**src/rtl/regfile_pkg.sv**
```systemverilog
// Shared types and defaults for the multi-port register file and its scoreboard.
package regfile_pkg;

  localparam int XLEN_DEFAULT  = 32;
  localparam int NREGS_DEFAULT = 32;

  typedef enum logic {
    RF_INIT,
    RF_RUN
  } rf_state_e;

  // Index width for a file of n entries.
  function automatic int rf_aw(input int n);
    return $clog2(n);
  endfunction

endpackage

```
**src/rtl/regfile_scoreboard.sv**
```systemverilog
// Busy-bit scoreboard: one bit per register, set on issue, cleared on writeback,
// flushed on soft clear. Entry 0 never reports busy.
module regfile_scoreboard
  import regfile_pkg::*;
#(
  parameter int NREGS = NREGS_DEFAULT,
  parameter int NREAD = 2
) (
  input  logic                             clk,
  input  logic                             rst,
  input  logic                             flush,
  input  logic                             set_en,
  input  logic [$clog2(NREGS)-1:0]         set_idx,
  input  logic                             clr_en,
  input  logic [$clog2(NREGS)-1:0]         clr_idx,
  input  logic [NREAD*$clog2(NREGS)-1:0]   lookup_idx,
  output logic [NREAD-1:0]                 lookup_busy
);

  localparam int AW = rf_aw(NREGS);

  logic [NREGS-1:0] busy_d;
  logic [NREGS-1:0] busy_q;

  // Next busy vector: clear first so a same-cycle set (newer producer) wins; flush overrides all.
  always_comb begin
    busy_d = busy_q;
    if (clr_en) busy_d[clr_idx] = 1'b0;
    if (set_en) busy_d[set_idx] = 1'b1;
    if (flush)  busy_d = '0;
    busy_d[0] = 1'b0;
  end

  // Busy bits register with asynchronous reset to all-idle.
  always_ff @(posedge clk or posedge rst) begin
    if (rst) busy_q <= '0;
    else     busy_q <= busy_d;
  end

  for (genvar i = 0; i < NREAD; i++) begin : g_lookup
    assign lookup_busy[i] = busy_q[lookup_idx[i*AW +: AW]];
  end

endmodule

```
**src/rtl/regfile_mp_sb.sv**
```systemverilog
// Multi-read-port register file with optional write-to-read bypass, busy-bit
// scoreboard and a zeroing sweep after reset / soft clear (array itself has no reset).
module regfile_mp_sb
  import regfile_pkg::*;
#(
  parameter int XLEN    = XLEN_DEFAULT,
  parameter int NREGS   = NREGS_DEFAULT,
  parameter int NREAD   = 2,
  parameter bit BYPASS  = 1'b1,
  parameter int DBG_REG = 10
) (
  input  logic                           clk,
  input  logic                           rst,
  input  logic                           clr,
  output logic                           ready,
  input  logic                           we,
  input  logic [$clog2(NREGS)-1:0]       waddr,
  input  logic [XLEN-1:0]                wdata,
  input  logic [NREAD*$clog2(NREGS)-1:0] raddr,
  output logic [NREAD*XLEN-1:0]          rdata,
  output logic [NREAD-1:0]               rbusy,
  input  logic                           issue_valid,
  input  logic [$clog2(NREGS)-1:0]       issue_rd,
  output logic [XLEN-1:0]                dbg_out
);

  localparam int            AW       = rf_aw(NREGS);
  localparam logic [AW-1:0] LAST_IDX = AW'(NREGS - 1);
  localparam logic [AW-1:0] DBG_IDX  = AW'(DBG_REG);

  rf_state_e     state_d, state_q;
  logic [AW-1:0] cnt_d, cnt_q;
  logic          ready_d, ready_q;

  logic [XLEN-1:0] mem_q [NREGS];
  logic            mem_we;
  logic [AW-1:0]   mem_wa;
  logic [XLEN-1:0] mem_wd;

  logic            wr_ok;
  logic            sb_set;
  logic            sb_flush;
  logic [NREAD-1:0] sb_busy;

  // Architectural write / issue only take effect in RUN and never in a clear cycle.
  assign wr_ok    = ready_q && we && (waddr != '0) && !clr;
  assign sb_set   = ready_q && issue_valid && (issue_rd != '0) && !clr;
  assign sb_flush = ready_q && clr;

  // Sweep sequencing: INIT walks cnt over every entry, RUN waits for a soft clear.
  always_comb begin
    state_d = state_q;
    cnt_d   = cnt_q;
    case (state_q)
      RF_INIT: begin
        if (cnt_q == LAST_IDX) begin
          state_d = RF_RUN;
          cnt_d   = '0;
        end else begin
          cnt_d = cnt_q + 1'b1;
        end
      end
      RF_RUN: begin
        if (clr) begin
          state_d = RF_INIT;
          cnt_d   = '0;
        end
      end
      default: begin
        state_d = RF_INIT;
        cnt_d   = '0;
      end
    endcase
    ready_d = (state_d == RF_RUN);
  end

  // Control state with asynchronous reset back to the start of the sweep.
  always_ff @(posedge clk or posedge rst) begin
    if (rst) begin
      state_q <= RF_INIT;
      cnt_q   <= '0;
      ready_q <= 1'b0;
    end else begin
      state_q <= state_d;
      cnt_q   <= cnt_d;
      ready_q <= ready_d;
    end
  end

  // Single array write port shared between the zeroing sweep and writeback.
  always_comb begin
    mem_we = 1'b0;
    mem_wa = waddr;
    mem_wd = wdata;
    if (!ready_q) begin
      mem_we = 1'b1;
      mem_wa = cnt_q;
      mem_wd = '0;
    end else if (wr_ok) begin
      mem_we = 1'b1;
    end
  end

  // Register array storage; contents become defined through the sweep.
  always_ff @(posedge clk) begin
    if (mem_we) mem_q[mem_wa] <= mem_wd;
  end

  regfile_scoreboard #(
    .NREGS (NREGS),
    .NREAD (NREAD)
  ) u_sb (
    .clk         (clk),
    .rst         (rst),
    .flush       (sb_flush),
    .set_en      (sb_set),
    .set_idx     (issue_rd),
    .clr_en      (wr_ok),
    .clr_idx     (waddr),
    .lookup_idx  (raddr),
    .lookup_busy (sb_busy)
  );

  // Per-port read mux: zero register, same-cycle bypass, then array; all gated by ready.
  for (genvar i = 0; i < NREAD; i++) begin : g_rd
    logic [AW-1:0] ra;
    logic          hit;
    assign ra  = raddr[i*AW +: AW];
    assign hit = BYPASS && we && (waddr == ra);
    assign rdata[i*XLEN +: XLEN] = (!ready_q || ra == '0) ? '0 : (hit ? wdata : mem_q[ra]);
    assign rbusy[i] = ready_q && sb_busy[i] && !hit;
  end

  assign ready   = ready_q;
  assign dbg_out = (!ready_q || DBG_REG == 0) ? '0 : mem_q[DBG_IDX];

endmodule
```
**config.mk**
```make
export PLATFORM = ihp-sg13g2
export DESIGN_NAME = regfile_mp_sb
export DESIGN_NICKNAME = d
export VERILOG_FILES = /design/src/rtl/regfile_pkg.sv /design/src/rtl/regfile_scoreboard.sv /design/src/rtl/regfile_mp_sb.sv
export SDC_FILE = /design/constraint.sdc
export NUM_CORES = 1
export LEC_CHECK = 0
export BUFFER_PORTS_ARGS = -buffer_cell sg13g2_buf_2
export CORE_MARGIN = 20
export CORE_UTILIZATION = 56
export DETAILED_ROUTE_END_ITERATION = 8
export PLACE_DENSITY = 0.78
export SLEW_MARGIN = 20
export SYNTH_ARGS = -nofsm -noshare
export SYNTH_HDL_FRONTEND = slang
export SYNTH_SLANG_ARGS = --single-unit
export TNS_END_PERCENT = 50
```
**constraint.sdc**
```tcl
create_clock -name clk -period 1.5 [get_ports clk]
set_input_delay 0.225 -clock clk [delete_from_list [all_inputs] [get_ports clk]]
set_output_delay 0.225 -clock clk [all_outputs]
set_load 0.05 [all_outputs]
```
==> flow_metrics.py, run 1 <==
metrics = {
    "worst_hold_path": {
        "min_path_cells": 4,
        "hold_start": "issue_rd[3]",
        "hold_class": "input pin to flop",
        "min_to": "u_sb.busy_q[1]",
    },
    "placed_design": {
        "post-place-ws_ns": -0.542,
        "dp_hpwl_um": 201000,
        "placed_cells": 6564,
        "gp_congestion": 0.518,
        "place.port_buffers": 155,
        "dpl_cell_area_mm2": 0.126,
    },
    "setup_path": {
        "crit_buf_inv": 5,
        "cp-start-kind": "input pin",
        "path_class": "input pin to output port",
        "cpMaxStageDelayCell": "o21ai_1",
        "cp.arrival_ns": 1.83,
        "reg2reg_to": "mem_q[1][21]",
        "cp_cell_sequence": "buf_2 > buf_4 > buf_2 > buf_1 > mux4_1 > nand2_1 > nand3_1 > nand2_1 > o21ai_1 > buf_4",
        "cp_max_fo": 8,
        "slowest_delay_ns": 0.26,
        "end_kind": "output port",
        "cp.required_ns": 1.27,
        "reg2regPathDepth": 13,
        "reg2reg_slack_ns": -0.42,
        "critPathTopFamily": "buffers and inverters",
        "r2r_start": "ready",
    },
    "drt": {
        "vias": 54500,
        "via_per_inst": 7.90,
        "drt-pass1-iter-count": 5,
        "wirelength_um": 351000,
        "ant_nets": 0,
        "drt-initial-drc-count": 6685,
        "remaining_drc_errors": 0,
        "wire_per_inst_um": 50.9,
    },
    "timing": {
        "final.setup.tns_ns": -205.79,
        "fmaxAchievable_mhz": 486,
        "skew_ns": 0.0123,
        "whs_ns": 0.0918,
        "worst_pin_slew_ns": 0.469,
        "rsz0062_at_grt": "true",
        "finalHoldViolCount": 0,
        "post-route-period-util": 1.37,
        "relSlewSlack": 0.813,
        "setup_viol": 1118,
        "min_period_ns": 2.06,
        "fanout_violations": 2,
        "final.setup.worst_slack_ns": -0.560,
        "finalMaxSlewViolations": 0,
    },
    "clocking": {
        "cts_tree": "built",
        "cts_root_buffer": "buf_16",
        "clock-sinks": 1061,
        "clock_latency_ns": 0.42,
        "clkTransAtPathRegs_ns": 0.03,
        "cts_buffers": 182,
        "cts_buffer_depth": 4,
        "h-tree-depth": 5,
    },
    "cells_and_area": {
        "drive_gt1_frac": 0.223,
        "fin_nets": 6957,
        "fill_cells": 6217,
        "fin_cells": 6908,
        "final_util": 0.757,
        "area_growth_syn_to_layout_pct": 34.0,
        "final_area_mm2": 0.147,
    },
    "synthesis": {
        "ys_types": 36,
        "synth_top_area_share": 0.475,
        "ys_seq_area_frac": 0.475,
        "netlist_instances": 4877,
        "netlist_area_mm2": 0.109,
        "synth_ff_type": "dfrbpq_1",
        "yosysMostFrequentCell": "dfrbpq_1",
        "yosysTopAreaCell": "dfrbpq_1",
        "avgSynthCellArea_um2": 22.4,
        "ys_seq_elements": 1061,
        "synth_common_cells": "dfrbpq_1, o21ai_1, nand2_1",
        "synth_area_leaders": "dfrbpq_1, mux4_1, mux2_1, o21ai_1, nand2_1",
        "ys_warn_count": 1,
    },
    "floorplan": {
        "core_mm2": 0.194,
        "rows": 116,
        "fp.dieH_um": 482,
        "die_w_um": 482,
        "start_util": 0.565,
        "taps": 0,
        "io_pins": 156,
        "dieArea_mm2": 0.232,
    },
    "global_routing": {
        "track_usage": 0.150,
        "grt_max_degree": 17,
        "grt_overflow": 0,
        "grt_pass1_wl_um": 396000,
        "grt_pass1_vias": 46500,
        "antenna_found_initial": 2,
    },
    "power_and_ir_drop": {
        "p_per_area_mw_per_mm2": 613,
        "ir_drop_v": 0.0297,
        "report.power.total_mw": 89.9,
        "p_leak_nw": 4610,
    },
    "status": {
        "violations": "fanout limit, setup timing",
        "status": "finished with violations",
    },
    "run": {
        "cap_violations": 0,
    },
}
[final cells by class]
cell class / instances / area, um2 / area share
flip-flops and latches: 1061 / 52000 / 0.355
multi-input cells: 3214 / 49600 / 0.338
repair buffers: 1409 / 28900 / 0.197
clock buffers: 188 / 8510 / 0.0580
tie cells: 1024 / 7430 / 0.0507
inverters: 8 / 49.0 / 0.000334
diodes: 4 / 21.8 / 0.000149
[tightest hold or removal path: cells and delay by family]
kind | cells | cell delay, ns
AOI/OAI and AO/OA | 1 | 0.08
buffers and inverters | 1 | 0.08
and+or+nand+nor | 2 | 0.09
[worst max path at each step]
stage,startpoint,cells past startpoint,end
floorplan,raddr[5],7,rdata[39]
global placement,raddr[5],10,rdata[37]
detailed placement,raddr[6],11,rdata[51]
CTS,mem_q[17][7],6,rdata[7]
global route,ready,10,rdata[51]
finish,raddr[6],10,rdata[39]
[routing by layer]
layer   wire length, um  track usage  up-vias
Metal1                -            -    22200
Metal2           164000        0.371    26500
Metal3           128000        0.225     5597
Metal4            58700       0.0173      211
Metal5             1420            0        -
[cell usage in the layout (no fill, tap or decap), types with 231 or more instances in the layout]
cell      Yosys  final
o21ai_1     722    722
dfrbpq_1   1061   1040
buf_2       171    231
nand2_1     595    436
tiehi         1   1024
mux2_1      487    487
buf_1       134    355
mux4_1      527    527
buf_8       106    399
buf_16       46    469
[report_power, final]
part | internal [mW] | switching (mW)
Combinational | 10.4 | 8.09
Sequential | 41.7 | 1.69
Clock | 18.2 | 9.78
[state kept, by name, indices dropped and copies added, names as in the netlist]
name and flops:
ready 1, u_sb.busy_q 31, mem_q 1024, cnt_q 5
[timing repair]
action                     in CTS  in global routing
setup endpoints to repair     870               1042
hold endpoints to repair        4                  0
gates resized for setup       411                677
pin swaps                      71                121
setup buffers                  55                114
hold buffers                    4                  0
[cell families after synthesis]
kind of cell / share of synthesized area
and+or+nand+nor: 0.0978
DFF: 0.475
muxes: 0.264
AOI/OAI and AO/OA: 0.0778
buffers and inverters: 0.0835
xor gates and xnor gates: 0.00146
other: 0.0000663
Power figures use the tool's default switching activity.
==> run 2: changes to the inputs <==
Settings changed: CORE_UTILIZATION 56 to 35, PLACE_DENSITY 0.78 to default.
==> flow_metrics.py, run 2 (synthesized netlist as in run 1, its figures left out) <==
metrics = {
    "status": {
        "violations": "fanout limit, setup timing",
        "status": "finished with violations",
    },
    "clocking": {
        "cts_buffers": 182,
        "clock_latency_ns": 0.43,
        "clock-sinks": 1061,
        "cts_root_buffer": "buf_16",
        "cts_buffer_depth": 4,
        "cts_tree": "built",
        "clkTransAtPathRegs_ns": 0.02,
        "h-tree-depth": 5,
    },
    "floorplan": {
        "core_mm2": 0.310,
        "start_util": 0.352,
        "die_w_um": 599,
        "dieArea_mm2": 0.359,
        "fp.dieH_um": 599,
        "io_pins": 156,
        "rows": 147,
        "taps": 0,
    },
    "drt": {
        "wirelength_um": 280000,
        "remaining_drc_errors": 0,
        "vias": 45100,
        "via_per_inst": 6.58,
        "wire_per_inst_um": 40.9,
        "ant_nets": 0,
        "drt-pass1-iter-count": 5,
        "drt-initial-drc-count": 2811,
    },
    "global_routing": {
        "antenna_found_initial": 1,
        "track_usage": 0.0973,
        "grt_pass1_vias": 45800,
        "grt_pass1_wl_um": 397000,
        "grt_max_degree": 17,
        "grt_overflow": 0,
    },
    "power_and_ir_drop": {
        "pwr-share-comb": 0.186,
        "swShare": 0.202,
        "clockPowerShare": 0.318,
        "p_per_area_mw_per_mm2": 608,
        "p_leak_nw": 11800,
        "p_int_mw": 69.0,
        "p_sw_mw": 17.5,
        "seqPwrFrac": 0.496,
        "ir_drop_v": 0.0272,
    },
    "cells_and_area": {
        "fill_cells": 16900,
        "n_antenna_cell": 0,
        "reg_top3": "mem_q: 1024 flops, u_sb.busy_q: 31 flops, cnt_q: 5 flops",
        "fin_nets": 6906,
        "final_util": 0.458,
        "drive_gt1_frac": 0.196,
        "mostFrequentLayoutCells": "dfrbpq_1, tiehi, o21ai_1",
        "area_growth_syn_to_layout_pct": 30.1,
        "seqCellArea_mm2": 0.0520,
        "fin_cells": 6853,
        "multi_input_comb_area_mm2": 0.0491,
        "top_register": "mem_q",
        "largest_register_ffs": 1024,
        "final_common_cell": "dfrbpq_1",
    },
    "placed_design": {
        "gp_congestion": 0.495,
        "placed_cells": 6544,
        "dp_hpwl_um": 213000,
        "place.port_buffers": 155,
    },
    "timing": {
        "min_period_ns": 1.87,
        "finalMaxSlewViolations": 0,
        "whs_ns": 0.156,
        "rsz0062_at_grt": "true",
        "skew_ns": 0.0194,
        "fanout_violations": 1,
        "worst_pin_slew_ns": 0.463,
        "relSlewSlack": 0.815,
        "setup_viol": 1122,
        "finalHoldViolCount": 0,
        "post-route-period-util": 1.25,
        "fmaxAchievable_mhz": 535,
        "final.setup.worst_slack_ns": -0.369,
    },
    "setup_path": {
        "cp_max_fo": 8,
        "end_kind": "output port",
        "cp.arrival_ns": 1.64,
        "path_class": "input pin to output port",
        "cp-start-kind": "input pin",
        "cp.required_ns": 1.27,
    },
    "worst_hold_path": {
        "hold_class": "input pin to flop",
    },
    "run": {
        "cap_violations": 0,
    },
}
## run 2: cell types whose count changed in the layout (fill, tap and decap cells not counted), sizes merged
cell / change
antennanp: -4
buf: -66
dlygate4sd3: +15
## run 2: power by group through the flow
stage	sequential [mW]	clock, mW	combinational (mW)
after floorplan	42.7	0	9.46
after global placement	43.1	0	13.9
after detailed placement	43.2	0	14.0
after CTS	42.9	27.5	15.5
after global routing	43.1	28.6	16.9
final	42.9	27.5	16.1
## run 2: final timing paths
check | startpoint | endpoint | slack, ns | cells after the start
setup / recovery | raddr[5] | rdata[41] | -0.37 | 11
setup reg to reg | ready | mem_q[25][7] | -0.27 | 16
min in group asynchronous | rst | u_sb.busy_q[11] | 0.18 | 2
max in group asynchronous | rst | u_sb.busy_q[7] | 0.97 | 4
hold reg to reg | mem_q[0][23] | mem_q[0][23] | 0.28 | 1
hold / removal | wdata[7] | mem_q[5][7] | 0.16 | 3
## run 2: worst max-delay path, cell delays in order
cell	delay, ns
buf_4	0.14
buf_8	0.13
buf_8	0.12
buf_16	0.10
buf_8	0.10
buf_1	0.13
mux4_1	0.24
o21ai_1	0.11
nor4_2	0.05
a21o_1	0.15
buf_8	0.11
## run 2: layer usage
metal	vias up	wire length [um]	GRT usage
Metal1	22100	-	-
Metal2	21600	144000	0.233
Metal5	-	156	0.0000652
Metal3	1370	123000	0.157
Metal4	16	12500	0.00538
## run 2: cell type report
class,count,share of cell area
Timing Repair Buffer,1358,0.177
Tie cell,1024,0.0522
Clock buffer,188,0.0598
Multi-Input combinational cell,3214,0.345
Sequential cell,1061,0.365
Inverter,8,0.000344
## run 2: repair_timing
item / in CTS / in global routing
resized for setup: 515 / 111
hold buffers: 14 / 5
endpoints found under the hold margin: 20 / 13
pin swaps: 92 / 58
endpoints found under the setup margin: 1037 / 1130
setup buffers: 71 / 42
## run 2: per-stage QoR
| stage | total power, mW | setup WS (ns) | area, um2 | TNS, ns |
|---|---|---|---|---|
| final | 86.5 | -0.369 | 142000 | -152.17 |
| after global placement | 57.0 | -0.546 | 127000 | -239.46 |
| after global routing | 88.6 | -0.555 | 142000 | -224.84 |
| after detailed placement | 57.2 | -0.945 | 127000 | -281.04 |
| after floorplan | 52.1 | -0.0696 | 117000 | -0.441 |
| after CTS | 85.9 | -0.495 | 141000 | -88.40 |
